$ cat src/rtl/mem_arb_pkg.sv
// -----------------------------------------------------------------------------
// mem_arb_pkg
// Purpose : Shared types and defaults for the fetch/data memory arbiter.
//           - state_e : arbiter FSM states (IDLE, ACCESS)
//           - owner_e : which requester owns the current access
//           - ADDR_W_DEF / DATA_W_DEF : default bus widths (memory2c is 16/16)
//           - ctr_width() : wait counter width, max(1, clog2(WAIT_CYCLES+1))
// -----------------------------------------------------------------------------
package mem_arb_pkg;

    localparam int ADDR_W_DEF = 16;
    localparam int DATA_W_DEF = 16;

    typedef enum logic {
        IDLE   = 1'b0,
        ACCESS = 1'b1
    } state_e;

    typedef enum logic {
        OWN_IF = 1'b0,
        OWN_DM = 1'b1
    } owner_e;

    // A zero wait count still needs one bit so the counter port is never empty.
    function automatic int ctr_width(input int wait_cycles);
        if (wait_cycles < 1) begin
            return 1;
        end
        return $clog2(wait_cycles + 1);
    endfunction

endpackage

$ cat src/rtl/mem_arb_wait_ctr.sv
// -----------------------------------------------------------------------------
// mem_arb_wait_ctr
// Purpose : Access hold counter. Loaded with WAIT_CYCLES when an access is
//           granted, decremented once per access cycle, saturates at zero.
// Ports   :
//   clk   in  clock
//   rst   in  synchronous active-low reset
//   load  in  load WAIT_CYCLES (takes priority over dec)
//   dec   in  decrement by one while non-zero
//   zero  out counter currently equals zero
// -----------------------------------------------------------------------------
module mem_arb_wait_ctr
    import mem_arb_pkg::*;
#(
    parameter int WAIT_CYCLES = 0
) (
    input  logic clk,
    input  logic rst,
    input  logic load,
    input  logic dec,
    output logic zero
);

    localparam int CW = ctr_width(WAIT_CYCLES);

    logic [CW-1:0] cnt_q;
    logic [CW-1:0] cnt_d;

    always_comb begin
        cnt_d = cnt_q;
        if (load) begin
            cnt_d = CW'(WAIT_CYCLES);
        end else if (dec && (cnt_q != '0)) begin
            cnt_d = cnt_q - CW'(1);
        end
    end

    always_ff @(posedge clk) begin
        if (!rst) begin
            cnt_q <= '0;
        end else begin
            cnt_q <= cnt_d;
        end
    end

    assign zero = (cnt_q == '0);

endmodule

$ cat src/rtl/mem_arbiter.sv
// -----------------------------------------------------------------------------
// mem_arbiter
// Purpose : Shares one single-port data memory (memory2c) between instruction
//           fetch (read-only) and the memory stage (read/write). One access at a
//           time: IDLE grants a requester, ACCESS holds address/data on the
//           memory port for WAIT_CYCLES+1 cycles, then the owner's valid pulses
//           for one cycle with registered read data.
// Config  : MEM_ARB_RR_EN - when defined, simultaneous requests go to the port
//           that was not granted last; otherwise the data port always wins.
// Ports   :
//   clk, rst                          clock, synchronous active-low reset
//   if_req, if_addr                   fetch read request (held until if_valid)
//   if_rdata, if_valid, if_stall      fetch response / stall
//   dm_req, dm_wr, dm_addr, dm_wdata  data request (held until dm_valid)
//   dm_rdata, dm_valid, dm_stall      data response / stall
//   flush                             cancel pending or in-flight fetch
//   mem_addr, mem_wdata, mem_wr       to memory2c
//   mem_rdata                         from memory2c (combinational read)
// -----------------------------------------------------------------------------
module mem_arbiter
    import mem_arb_pkg::*;
#(
    parameter int ADDR_W      = ADDR_W_DEF,
    parameter int DATA_W      = DATA_W_DEF,
    parameter int WAIT_CYCLES = 0
) (
    input  logic              clk,
    input  logic              rst,
    input  logic              if_req,
    input  logic [ADDR_W-1:0] if_addr,
    output logic [DATA_W-1:0] if_rdata,
    output logic              if_valid,
    output logic              if_stall,
    input  logic              dm_req,
    input  logic              dm_wr,
    input  logic [ADDR_W-1:0] dm_addr,
    input  logic [DATA_W-1:0] dm_wdata,
    output logic [DATA_W-1:0] dm_rdata,
    output logic              dm_valid,
    output logic              dm_stall,
    input  logic              flush,
    output logic [ADDR_W-1:0] mem_addr,
    output logic [DATA_W-1:0] mem_wdata,
    output logic              mem_wr,
    input  logic [DATA_W-1:0] mem_rdata
);

    state_e            state_q,    state_d;
    owner_e            owner_q,    owner_d;
    logic [ADDR_W-1:0] addr_q,     addr_d;
    logic [DATA_W-1:0] wdata_q,    wdata_d;
    logic              wr_q,       wr_d;
    logic              cancel_q,   cancel_d;
    logic              if_valid_q, if_valid_d;
    logic              dm_valid_q, dm_valid_d;
    logic [DATA_W-1:0] if_rdata_q, if_rdata_d;
    logic [DATA_W-1:0] dm_rdata_q, dm_rdata_d;
`ifdef MEM_ARB_RR_EN
    owner_e            last_q,     last_d;
`endif

    logic ctr_load;
    logic ctr_dec;
    logic ctr_zero;

    logic if_cand;
    logic grant_dm;
    logic grant_if;

    mem_arb_wait_ctr #(
        .WAIT_CYCLES (WAIT_CYCLES)
    ) u_wait_ctr (
        .clk  (clk),
        .rst  (rst),
        .load (ctr_load),
        .dec  (ctr_dec),
        .zero (ctr_zero)
    );

    // A flush in the same cycle hides the fetch request from arbitration.
    always_comb begin
        if_cand = if_req && !flush;
`ifdef MEM_ARB_RR_EN
        if (if_cand && dm_req) begin
            grant_dm = (last_q == OWN_IF);
        end else begin
            grant_dm = dm_req;
        end
`else
        grant_dm = dm_req;
`endif
        grant_if = if_cand && !grant_dm;
    end

    always_comb begin
        state_d    = state_q;
        owner_d    = owner_q;
        addr_d     = addr_q;
        wdata_d    = wdata_q;
        wr_d       = wr_q;
        cancel_d   = cancel_q;
        if_valid_d = 1'b0;
        dm_valid_d = 1'b0;
        if_rdata_d = if_rdata_q;
        dm_rdata_d = dm_rdata_q;
        ctr_load   = 1'b0;
        ctr_dec    = 1'b0;
`ifdef MEM_ARB_RR_EN
        last_d     = last_q;
`endif

        case (state_q)
            IDLE: begin
                if (grant_dm || grant_if) begin
                    state_d  = ACCESS;
                    owner_d  = grant_dm ? OWN_DM : OWN_IF;
                    addr_d   = grant_dm ? dm_addr : if_addr;
                    wr_d     = grant_dm && dm_wr;
                    cancel_d = 1'b0;
                    ctr_load = 1'b1;
                    if (grant_dm && dm_wr) begin
                        wdata_d = dm_wdata;
                    end
`ifdef MEM_ARB_RR_EN
                    last_d   = grant_dm ? OWN_DM : OWN_IF;
`endif
                end
            end

            ACCESS: begin
                ctr_dec = 1'b1;
                // Remember a flush seen at any point of a fetch access.
                if (flush && (owner_q == OWN_IF)) begin
                    cancel_d = 1'b1;
                end
                if (ctr_zero) begin
                    state_d = IDLE;
                    wr_d    = 1'b0;
                    if (owner_q == OWN_DM) begin
                        dm_valid_d = 1'b1;
                        if (!wr_q) begin
                            dm_rdata_d = mem_rdata;
                        end
                    end else if (!(cancel_q || flush)) begin
                        if_valid_d = 1'b1;
                        if_rdata_d = mem_rdata;
                    end
                end
            end

            default: begin
                state_d = IDLE;
                wr_d    = 1'b0;
            end
        endcase
    end

    always_ff @(posedge clk) begin
        if (!rst) begin
            state_q    <= IDLE;
            owner_q    <= OWN_IF;
            addr_q     <= '0;
            wdata_q    <= '0;
            wr_q       <= 1'b0;
            cancel_q   <= 1'b0;
            if_valid_q <= 1'b0;
            dm_valid_q <= 1'b0;
            if_rdata_q <= '0;
            dm_rdata_q <= '0;
`ifdef MEM_ARB_RR_EN
            last_q     <= OWN_IF;
`endif
        end else begin
            state_q    <= state_d;
            owner_q    <= owner_d;
            addr_q     <= addr_d;
            wdata_q    <= wdata_d;
            wr_q       <= wr_d;
            cancel_q   <= cancel_d;
            if_valid_q <= if_valid_d;
            dm_valid_q <= dm_valid_d;
            if_rdata_q <= if_rdata_d;
            dm_rdata_q <= dm_rdata_d;
`ifdef MEM_ARB_RR_EN
            last_q     <= last_d;
`endif
        end
    end

    assign mem_addr  = addr_q;
    assign mem_wdata = wdata_q;
    assign mem_wr    = wr_q;
    assign if_rdata  = if_rdata_q;
    assign if_valid  = if_valid_q;
    assign dm_rdata  = dm_rdata_q;
    assign dm_valid  = dm_valid_q;
    assign if_stall  = if_req && !if_valid_q;
    assign dm_stall  = dm_req && !dm_valid_q;

endmodule

$ cat config.mk
export PLATFORM = ihp-sg13g2
export DESIGN_NAME = mem_arbiter
export DESIGN_NICKNAME = d
export VERILOG_FILES = /design/src/rtl/mem_arb_pkg.sv /design/src/rtl/mem_arb_wait_ctr.sv /design/src/rtl/mem_arbiter.sv
export SDC_FILE = /design/constraint.sdc
export NUM_CORES = 1
export LEC_CHECK = 0
export ABC_AREA = 0
export BUFFER_PORTS_ARGS = -buffer_cell sg13g2_buf_4
export CAP_MARGIN = 25
export CORE_AREA = 20 20 134 165
export CTS_CLUSTER_SIZE = 5
export DETAILED_ROUTE_END_ITERATION = 8
export DIE_AREA = 0 0 154 185
export GPL_TIMING_DRIVEN = 0
export HOLD_SLACK_MARGIN = 0.1
export PLACE_DENSITY = 0.66
export SYNTH_ARGS = -nofsm -noshare
export SYNTH_HDL_FRONTEND = slang
export SYNTH_SLANG_ARGS = --single-unit
$ cat constraint.sdc
create_clock -name clk -period 1.1 [get_ports clk]
set_input_delay 0.275 -clock clk [delete_from_list [all_inputs] [get_ports clk]]
set_output_delay 0.275 -clock clk [all_outputs]
set_load 0.02 [all_outputs]
==> flow_summary.yaml, run 1 <==
logic_synthesis:
  synth_top_area_share_pct: 55.05
  yosysWarnings: 1
  ys_ff_latch: 71
  syn_area_per_cell_sq_um: 19.87
  synth_cells: 318
  synth_area_sq_um: 6318
  yosysMostFrequentCell: "and2_1"
  yosys.area.top_type: "dfrbpq_1"
  synthTopCellsByArea: "dfrbpq_1 (55%), mux2_1 (17%), and2_1 (12%)"
  ys_seq_area_share_pct: 55.05
  synth_ff_type: "dfrbpq_1"
  ys_types: 23
  synthTopCellsByCount: "and2_1 (81), dfrbpq_1 (71), mux2_1 (58)"
worst_setup_path:
  crit_family: "buffers and inverters"
  rrSetupSlack_ns: 0.05
  critical_path_class: "flop to flop"
  crit_buf_inv: 8
  slowest_delay_ns: 0.19
  required_ns: 1.26
  cp-start-kind: "flop"
  cp_common_cell: "buf_1"
  path_max_fanout: 8
  cp_slowest_cell: "dfrbpq_2"
  worstPathCellList: "buf_8, nand3b_1, buf_1, buf_1, buf_1, buf_1, buf_1, buf_1, buf_1, nor2_2"
  end_kind: "flop"
  worst-endpoint-arrival_ns: 1.21
global_routing:
  antenna_found_initial: 0
  grt_start_max_net_pins: 17
  grt_pass1_vias: 3037
  grt_pass1_wl_microns: 22120
  grt.total_usage_pct: 7.221
  grt.overflow.total: 0
clock_tree:
  clk_pin_slew_ns: 0.03
  cts.sinks: 71
  clockBufferDepth: 2
  cts_root_buf: "buf_8"
  h-tree-depth: 4
  insertion_delay_ns: 0.29
  holdBufCountCts: 0
  cts_tree: "done"
  numCtsBuffers: 17
place:
  portBuffers: 137
  place_congestion: 0.5657
  place_area_sq_um: 8960
  dp.cells: 545
  place_hpwl_microns: 12120
  pre_cts_slack_ns: -0.4220
job:
  drv_cap: 0
pwr:
  p_sw_share_pct: 16.57
  clkPwrFrac_pct: 40.8
  comb_power_share_pct: 10.2
  seqPwrFrac_pct: 49.0
  p_int_w: 0.006304
  switchingPower_w: 0.001252
  peakVddDrop_mv: 13.46
  powerDensity_nw_per_um2: 764.3
  leakage_nw: 463.9
floorplanning:
  fp.dieH_microns: 185
  ios: 139
  die_area_sq_um: 28490
  rows: 37
  coreArea_sq_um: 15910
  taps: 0
  initial_core_util_pct: 39.71
  die-width_microns: 154
sta:
  finalSetupTns_ns: 0
  hold_viol: 0
  clock.fmax_mhz: 956.5
  setup_viol: 0
  fin_crit_ns: 1.045
  slew_violations: 0
  worst_slack_ns: 0.05452
  worst_pin_slew_ns: 0.1971
  fin_worst_skew_ns: 0.01009
  fin_crit_sh_pct: 95.04
  relSlewSlack_pct: 92.14
  drv_fanout: 1
layout:
  n_antenna_cell: 0
  fin_util_pct: 62.14
  fin_nets: 641
  syn_to_final_growth_pct: 56.49
  instances_no_fill: 578
  drive_gt1_share_pct: 31.49
  fin_area_sq_um: 9887
  fillers: 817
detailed_routing:
  drc: 0
  vias_per_cell: 4.758
  dr_total_vias: 2750
  ant_nets: 0
  drtPass1Iterations: 4
  avgRoutedWirePerCell_microns: 25.47
  drt-total-wl_microns: 14720
  drt-initial-drc-count: 97
status:
  outcome: "complete, but fails checks"
  violations: "fanout limit"
hold_path:
  hp-class: "input port to flop"
==> stage by stage <==
step	total power, W	hold WS [ns]
2_1_floorplan	0.004111	0.2729
3_3_place_gp	0.004457	0.2838
3_5_place_dp	0.004486	0.2971
4_1_cts	0.007635	0.1693
5_1_grt	0.007794	0.1906
6_report	0.007556	0.1830
==> flip-flops by register name, indices dropped and copies added, names as in the netlist <==
name / cells
state_q: 1
dm_valid: 1
if_valid: 1
mem_wr: 1
if_rdata: 16
owner_q: 1
mem_addr: 16
cancel_q: 1
u_wait_ctr.cnt_q: 1
mem_wdata: 16
dm_rdata: 16
==> power groups by stage <==
| stage | sequential [W] | combinational [W] | clock (W) |
|---|---|---|---|
| 4_1_cts | 0.00370 | 0.000786 | 0.00315 |
| 3_3_place_gp | 0.00373 | 0.000732 | 0 |
| 5_1_grt | 0.00371 | 0.000836 | 0.00325 |
| 6_report | 0.00370 | 0.000772 | 0.00309 |
| 2_1_floorplan | 0.00378 | 0.000332 | 0 |
| 3_5_place_dp | 0.00373 | 0.000758 | 0 |
==> worst min-delay path, stage by stage <==
cell	delay, ns
buf_4	0.06
nand4_1	0.05
o21ai_1	0.04
==> per-layer routing <==
metal / share of wire (%) / vias up / global-route usage [%] / wire (microns)
Metal5: 0 / - / 0 / 0
Metal4: 0.84 / 0 / 0 / 123
Metal3: 44 / 22 / 11.08 / 6434
Metal2: 55 / 1174 / 18.78 / 8163
Metal1: - / 1554 / - / -
==> cell families (layout without fill, tap and decap cells) <==
logic type / after synthesis / count (layout) / share of synthesized area (%)
muxes: 64 / 64 / 18.55
other: 1 / 71 / 0.1149
DFF: 71 / 71 / 55.05
AOI/OAI and AO/OA: 23 / 23 / 3.446
and+or+nand+nor: 130 / 130 / 18.21
buffers and inverters: 29 / 219 / 4.624
==> layout make-up <==
class / count / area (sq um) / area share, %
plain buffers: 22 / 241.3 / 2.441
clock buffers: 17 / 749.3 / 7.579
clock inverters: 9 / 48.99 / 0.4955
inverters: 6 / 32.66 / 0.3303
multi-input cells: 217 / 2551 / 25.80
flip-flops and latches: 71 / 3480 / 35.20
tie cells: 71 / 515.3 / 5.212
repair buffers: 165 / 2268 / 22.94
==> path summary, 6_finish.rpt <==
check / startpoint / to / cells after the start
worst min-delay path: flush / cancel_q / 3
worst max-delay path: state_q / dm_valid / 10
worst max register to register: state_q / dm_valid / 10
worst min register to register: cancel_q / cancel_q / 2
==> layout by cell type, fill, tap and decap left out, drive strengths merged <==
cell	n
a21o	1
a21oi	18
a221oi	1
and2	81
dfrbpq	71
nand4	1
nand2	19
nand2b	17
buf	204
nor2	4
nor3	2
nand3	2
tiehi	71
inv	15
nor2b	2
o21ai	3
nand3b	2
mux2	64
==> repair_timing <==
item | CTS | global route
pin swaps | 2 | 0
setup buffers | 8 | 0
setup endpoints to repair | 41 | 21
gates resized for setup | 17 | 5
No activity file was read; power rests on OpenSTA's default activity.
==> run 2, diff against run 1 <==
--- a/config.mk
+++ b/config.mk
@@ -6,15 +6,16 @@
 export NUM_CORES = 1
 export LEC_CHECK = 0
 export ABC_AREA = 0
+export ABC_CLOCK_PERIOD_IN_PS = 1100
 export BUFFER_PORTS_ARGS = -buffer_cell sg13g2_buf_4
 export CAP_MARGIN = 25
-export CORE_AREA = 20 20 134 165
+export CORE_AREA = 30 30 131 159
 export CTS_CLUSTER_SIZE = 5
 export DETAILED_ROUTE_END_ITERATION = 8
-export DIE_AREA = 0 0 154 185
+export DIE_AREA = 0 0 161 189
 export GPL_TIMING_DRIVEN = 0
 export HOLD_SLACK_MARGIN = 0.1
-export PLACE_DENSITY = 0.66
+export PLACE_DENSITY = 0.81
 export SYNTH_ARGS = -nofsm -noshare
 export SYNTH_HDL_FRONTEND = slang
 export SYNTH_SLANG_ARGS = --single-unit
==> run 2 against run 1 <==
The run still ends with fanout limit unresolved; maximum frequency increased by 0.18%; register-to-register slack about the same; non-clock buffer count fell by 2; global-route usage rose by 0.10 points; die area increased by 6.8%; worst hold slack got worse by 0.039 ns; sequential share of layout area grew 1.1 points; combinational power rose by 3.1%; sequential power hardly changed; largest cell class unchanged.
==> flow_summary.yaml, run 2 (same netlist as run 1, synthesis figures left out) <==
floorplanning:
  die-width_microns: 161
  fp.dieH_microns: 189
  taps: 0
  ios: 139
  die_area_sq_um: 30430
  coreArea_sq_um: 12890
  initial_core_util_pct: 49.00
  rows: 34
sta:
  setup_viol: 0
  relSlewSlack_pct: 92.60
  rsz0062_at_grt: "false"
  drv_fanout: 1
  hold_slack_ns: 0.1438
  hold_viol: 0
  slew_violations: 0
  fin_crit_sh_pct: 94.87
  clock.fmax_mhz: 958.2
  fin_worst_skew_ns: 0.003576
  fin_crit_ns: 1.044
  worst_slack_ns: 0.05641
  worst_pin_slew_ns: 0.1856
detailed_routing:
  drt-total-wl_microns: 16280
  drtPass1Iterations: 4
  ant_nets: 0
  vias_per_cell: 4.873
  routed-wl-metal3_microns: 6622
  dr_total_vias: 2807
  wl_metal2_microns: 9416
  avgRoutedWirePerCell_microns: 28.27
  drt-initial-drc-count: 106
  drc: 0
  wl_metal4_microns: 244
worst_setup_path:
  path_max_fanout: 8
  crit_start: "u_wait_ctr.cnt_q"
  cp_common_cell: "buf_4"
  worst-endpoint-arrival_ns: 1.25
  critical_path_class: "flop to flop"
  cp_slowest_cell: "dfrbpq_1"
  crit_family: "buffers and inverters"
  timing.rr.start: "u_wait_ctr.cnt_q"
  required_ns: 1.31
  worstPathCellList: "nor3_2, nand3_1, buf_4, buf_4, buf_4, mux2_1"
  slowest_delay_ns: 0.22
  crit_buf_inv: 3
  cp-start-kind: "flop"
  end_kind: "flop"
pwr:
  leakage_nw: 287.3
  peakVddDrop_mv: 5.877
  finalPower_w: 0.006319
  powerDensity_nw_per_um2: 659.3
hold_path:
  hp-class: "input port to flop"
  min_from: "flush"
clock_tree:
  h-tree-depth: 4
  clockBufferDepth: 2
  insertion_delay_ns: 0.33
  cts_root_buf: "buf_4"
  numCtsBuffers: 17
  holdBufCountCts: 0
  cts_tree: "done"
  clk_pin_slew_ns: 0.03
  cts.sinks: 71
global_routing:
  grt_pass1_vias: 3157
  grt_start_max_net_pins: 17
  grt_pass1_wl_microns: 23870
  antenna_found_initial: 0
  grt.total_usage_pct: 7.322
  grt.overflow.total: 0
layout:
  instances_no_fill: 576
  final_cell_mix: "buf_4 (145), and2_1 (81), dfrbpq_1 (71), tiehi (71), mux2_1 (58)"
  fillers: 581
  n_antenna_cell: 0
  drive_gt1_share_pct: 31.42
  syn_to_final_growth_pct: 51.69
  layout_commonest_cell: "buf_4"
  fin_nets: 639
  regArea_sq_um: 3478
  multi_input_area_sq_um: 2547
place:
  place_congestion: 0.5579
  dp.cells: 545
  pre_cts_slack_ns: -0.4172
  portBuffers: 137
  place_hpwl_microns: 13850
status:
  outcome: "complete, but fails checks"
  violations: "fanout limit"
job:
  drv_cap: 0
==> run 2: layout make-up <==
type | instances | area share, %
multi-input cells | 217 | 26.58
clock buffers | 17 | 4.089
inverters | 6 | 0.3408
tie cells | 71 | 5.377
flip-flops and latches | 71 | 36.29
plain buffers | 23 | 2.764
repair buffers | 162 | 24.04
clock inverters | 9 | 0.5112
==> run 2: routing by layer <==
metal	part of all wire, %	track usage (%)	vias to the layer above
Metal5	0	0	-
Metal2	58	19.16	1231
Metal3	41	10.94	39
Metal4	1.5	0.1029	0
Metal1	-	-	1537
==> run 2: final timing paths <==
path | to | slack [ns] | cells past startpoint
worst min-delay path | cancel_q | 0.14 | 3
worst min register to register | cancel_q | 0.32 | 2
worst max register to register | if_rdata[14] | 0.06 | 6
worst max-delay path | if_rdata[14] | 0.06 | 6
==> run 2: metrics by stage <==
stage                     util [%]  instance area [sq um]  TNS, ns
after floorplan                  -                   6826        0
after global placement       68.36                   8814  -0.6596
after detailed placement     69.49                   8960   -12.84
after CTS                    73.53                   9480        0
after global routing         74.33                   9584        0
final                        74.33                   9584        0
==> run 2: repair_timing <==
action / in CTS / in global routing
endpoints found under the setup margin: 41 / 38
setup buffers: 2 / 3
gates resized for setup: 16 / 8
pin swaps: 2 / 3
==> run 2: report_power, final <==
| group | internal [W] | total [W] | switching [W] |
|---|---|---|---|
| sequential | 0.00365 | 0.00369 | 0.0000443 |
| clock | 0.00112 | 0.00183 | 0.000711 |
| combinational | 0.000467 | 0.000796 | 0.000329 |
| total | 0.00523 | 0.00632 | 0.00108 |
==> run 2: worst min-delay path: stages <==
cell	delay, ns
buf_4	0.07
nand4_1	0.05
o21ai_1	0.04
==> run 3, diff against run 2 <==
--- a/config.mk
+++ b/config.mk
@@ -10,12 +10,14 @@
 export BUFFER_PORTS_ARGS = -buffer_cell sg13g2_buf_4
 export CAP_MARGIN = 25
 export CORE_AREA = 30 30 131 159
+export CTS_BUF_LIST = sg13g2_buf_16
 export CTS_CLUSTER_SIZE = 5
 export DETAILED_ROUTE_END_ITERATION = 8
 export DIE_AREA = 0 0 161 189
 export GPL_TIMING_DRIVEN = 0
 export HOLD_SLACK_MARGIN = 0.1
 export PLACE_DENSITY = 0.81
+export SETUP_SLACK_MARGIN = 0.3
 export SYNTH_ARGS = -nofsm -noshare
 export SYNTH_HDL_FRONTEND = slang
 export SYNTH_SLANG_ARGS = --single-unit
==> run 3 against run 2 <==
The flow finishes with violations (fanout limit, setup timing); global-route usage up 0.42 points; worst hold slack better by 0.14 ns; worst setup slack worse by 0.12 ns; final area up 18%; sequential power up 2%; sequential cell count unchanged; combinational power up 36%; via count up 12%; total power up 27%; clock-buffer cell count unchanged; first-iteration DRC count up 75%; maximum frequency down 11%; critical endpoint is now mem_addr[12]; largest power group unchanged.
==> flow_summary.yaml, run 3 (same netlist as run 1, synthesis figures left out) <==
status:
  outcome: "complete, but fails checks"
  violations: "fanout limit, setup timing"
place:
  portBuffers: 137
  place_congestion: 0.5719
  place_hpwl_microns: 13640
sta:
  hold_viol: 0
  worst_pin_slew_ns: 0.1966
  rsz0062_at_grt: "true"
  worst_slack_ns: -0.06693
  setup_viol: 32
  drv_fanout: 1
  hold_slack_ns: 0.2847
  fin_crit_sh_pct: 106.1
  relSlewSlack_pct: 92.16
  fin_worst_skew_ns: 0.004583
  slew_violations: 0
  fin_crit_ns: 1.167
  clock.fmax_mhz: 856.9
global_routing:
  grt.total_usage_pct: 7.742
  grt.overflow.total: 0
  grt_pass1_wl_microns: 25120
  grt_start_max_net_pins: 17
  antenna_found_initial: 0
  grt_pass1_vias: 3158
hold_path:
  hold_end: "cancel_q"
  min_from: "flush"
  hold-path-cell-count: 3
  hp-class: "input port to flop"
floorplanning:
  rows: 34
  die_area_sq_um: 30430
  ios: 139
  fp.dieH_microns: 189
  coreArea_sq_um: 12890
  die-width_microns: 161
  taps: 0
  initial_core_util_pct: 49.00
layout:
  drive_gt1_share_pct: 44.30
  fillers: 353
  layout_commonest_cell: "and2_1"
  fin_nets: 659
  syn_to_final_growth_pct: 79.49
  fin_util_pct: 87.95
  final_cell_mix: "and2_1 (81), buf_4 (78), buf_8 (74)"
  n_antenna_cell: 0
detailed_routing:
  dr_total_vias: 3157
  avgRoutedWirePerCell_microns: 31.67
  drt-total-wl_microns: 18880
  wl_metal4_microns: 384
  drtPass1Iterations: 5
  drt-initial-drc-count: 186
  ant_nets: 0
  vias_per_cell: 5.297
  routed-wl-metal3_microns: 7176
  wl_metal2_microns: 11320
  drc: 0
pwr:
  finalPower_w: 0.008004
  peakVddDrop_mv: 12.45
  seqPwrFrac_pct: 46.9
  switchingPower_w: 0.001372
  clkPwrFrac_pct: 39.7
  p_int_w: 0.006632
  leakage_nw: 259.7
  comb_power_share_pct: 13.5
  p_sw_share_pct: 17.14
  powerDensity_nw_per_um2: 705.9
clock_tree:
  cts.sinks: 71
  clockBufferDepth: 2
  h-tree-depth: 4
  clk_pin_slew_ns: 0.02
  cts_tree: "done"
  numCtsBuffers: 17
  insertion_delay_ns: 0.21
  cts_root_buf: "buf_16"
  holdBufCountCts: 0
job:
  drv_cap: 0
worst_setup_path:
  timing.rr.start: "state_q"
  worst-endpoint-arrival_ns: 1.26
  cp-start-kind: "flop"
  end_kind: "flop"
  path_max_fanout: 8
  rrSetupSlack_ns: -0.07
  critical_path_class: "flop to flop"
  rr_endpoint: "mem_addr[12]"
  rr_worst_depth: 10
  required_ns: 1.19
[run 3: changes by cell type in the layout (fill, tap and decap cells not counted), sizes merged]
cell  before  now
buf      202  222
[run 3: per-stage QoR]
step / worst slack [ns] / cell area, sq um / setup TNS (ns) / cells
after floorplan: 0.1502 / 6984 / 0 / 388
final: -0.06693 / 11340 / -1.186 / 596
after global routing: -0.09593 / 11340 / -2.546 / 596
after CTS: -0.04781 / 10660 / -0.4310 / 584
after detailed placement: -0.4885 / 9117 / -13.32 / 545
after global placement: 0.01782 / 8972 / 0 / 525
[run 3: worst max path at each step]
stage	startpoint	endpoint	slack, ns
2_1_floorplan	dm_req	mem_wdata[10]	0.15
3_3_place_gp	state_q	dm_rdata[8]	0.02
3_5_place_dp	state_q	mem_wdata[10]	-0.49
4_1_cts	state_q	mem_wr	-0.05
5_1_grt	state_q	mem_addr[12]	-0.1
6_report	state_q	mem_addr[12]	-0.07
[run 3: cell type report]
cell class / count / area [sq um] / share of cell area (%)
flip-flops and latches: 71 / 3574 / 31.52
repair buffers: 182 / 3409 / 30.06
multi-input cells: 217 / 2571 / 22.67
clock buffers: 17 / 771.1 / 6.800
tie cells: 71 / 515.3 / 4.544
plain buffers: 23 / 410.1 / 3.616
clock inverters: 9 / 48.99 / 0.4320
inverters: 6 / 39.92 / 0.3520
[run 3: repair_timing]
item | in CTS | in global routing
setup buffers | 13 | 12
gates resized for setup | 92 | 94
setup endpoints to repair | 97 | 123
pin swaps | 6 | 7
[run 3: layer usage]
layer   track usage [%]  up-vias  part of all wire (%)
Metal3            11.00       57                    38
Metal4                0        0                   2.0
Metal2            21.10     1515                    60
Metal5                0        -                     0
Metal1                -     1585                     -
[run 3: power groups by stage]
| stage | clock network (W) | logic, W | registers [W] |
|---|---|---|---|
| after floorplan | 0 | 0.000368 | 0.00378 |
| after global placement | 0 | 0.000768 | 0.00372 |
| after detailed placement | 0 | 0.000799 | 0.00373 |
| after CTS | 0.00318 | 0.000936 | 0.00371 |
| after global routing | 0.00329 | 0.00114 | 0.00376 |
| final | 0.00318 | 0.00108 | 0.00375 |
[run 3: critical path, cell delays in order, from the launching register on]
cell and delay [ns]:
dfrbpq_2 0.18, buf_8 0.08, buf_16 0.07, buf_4 0.08, buf_16 0.07, buf_8 0.07, a21o_1 0.13, buf_8 0.09
buf_16 0.07, buf_16 0.07, mux2_1 0.13
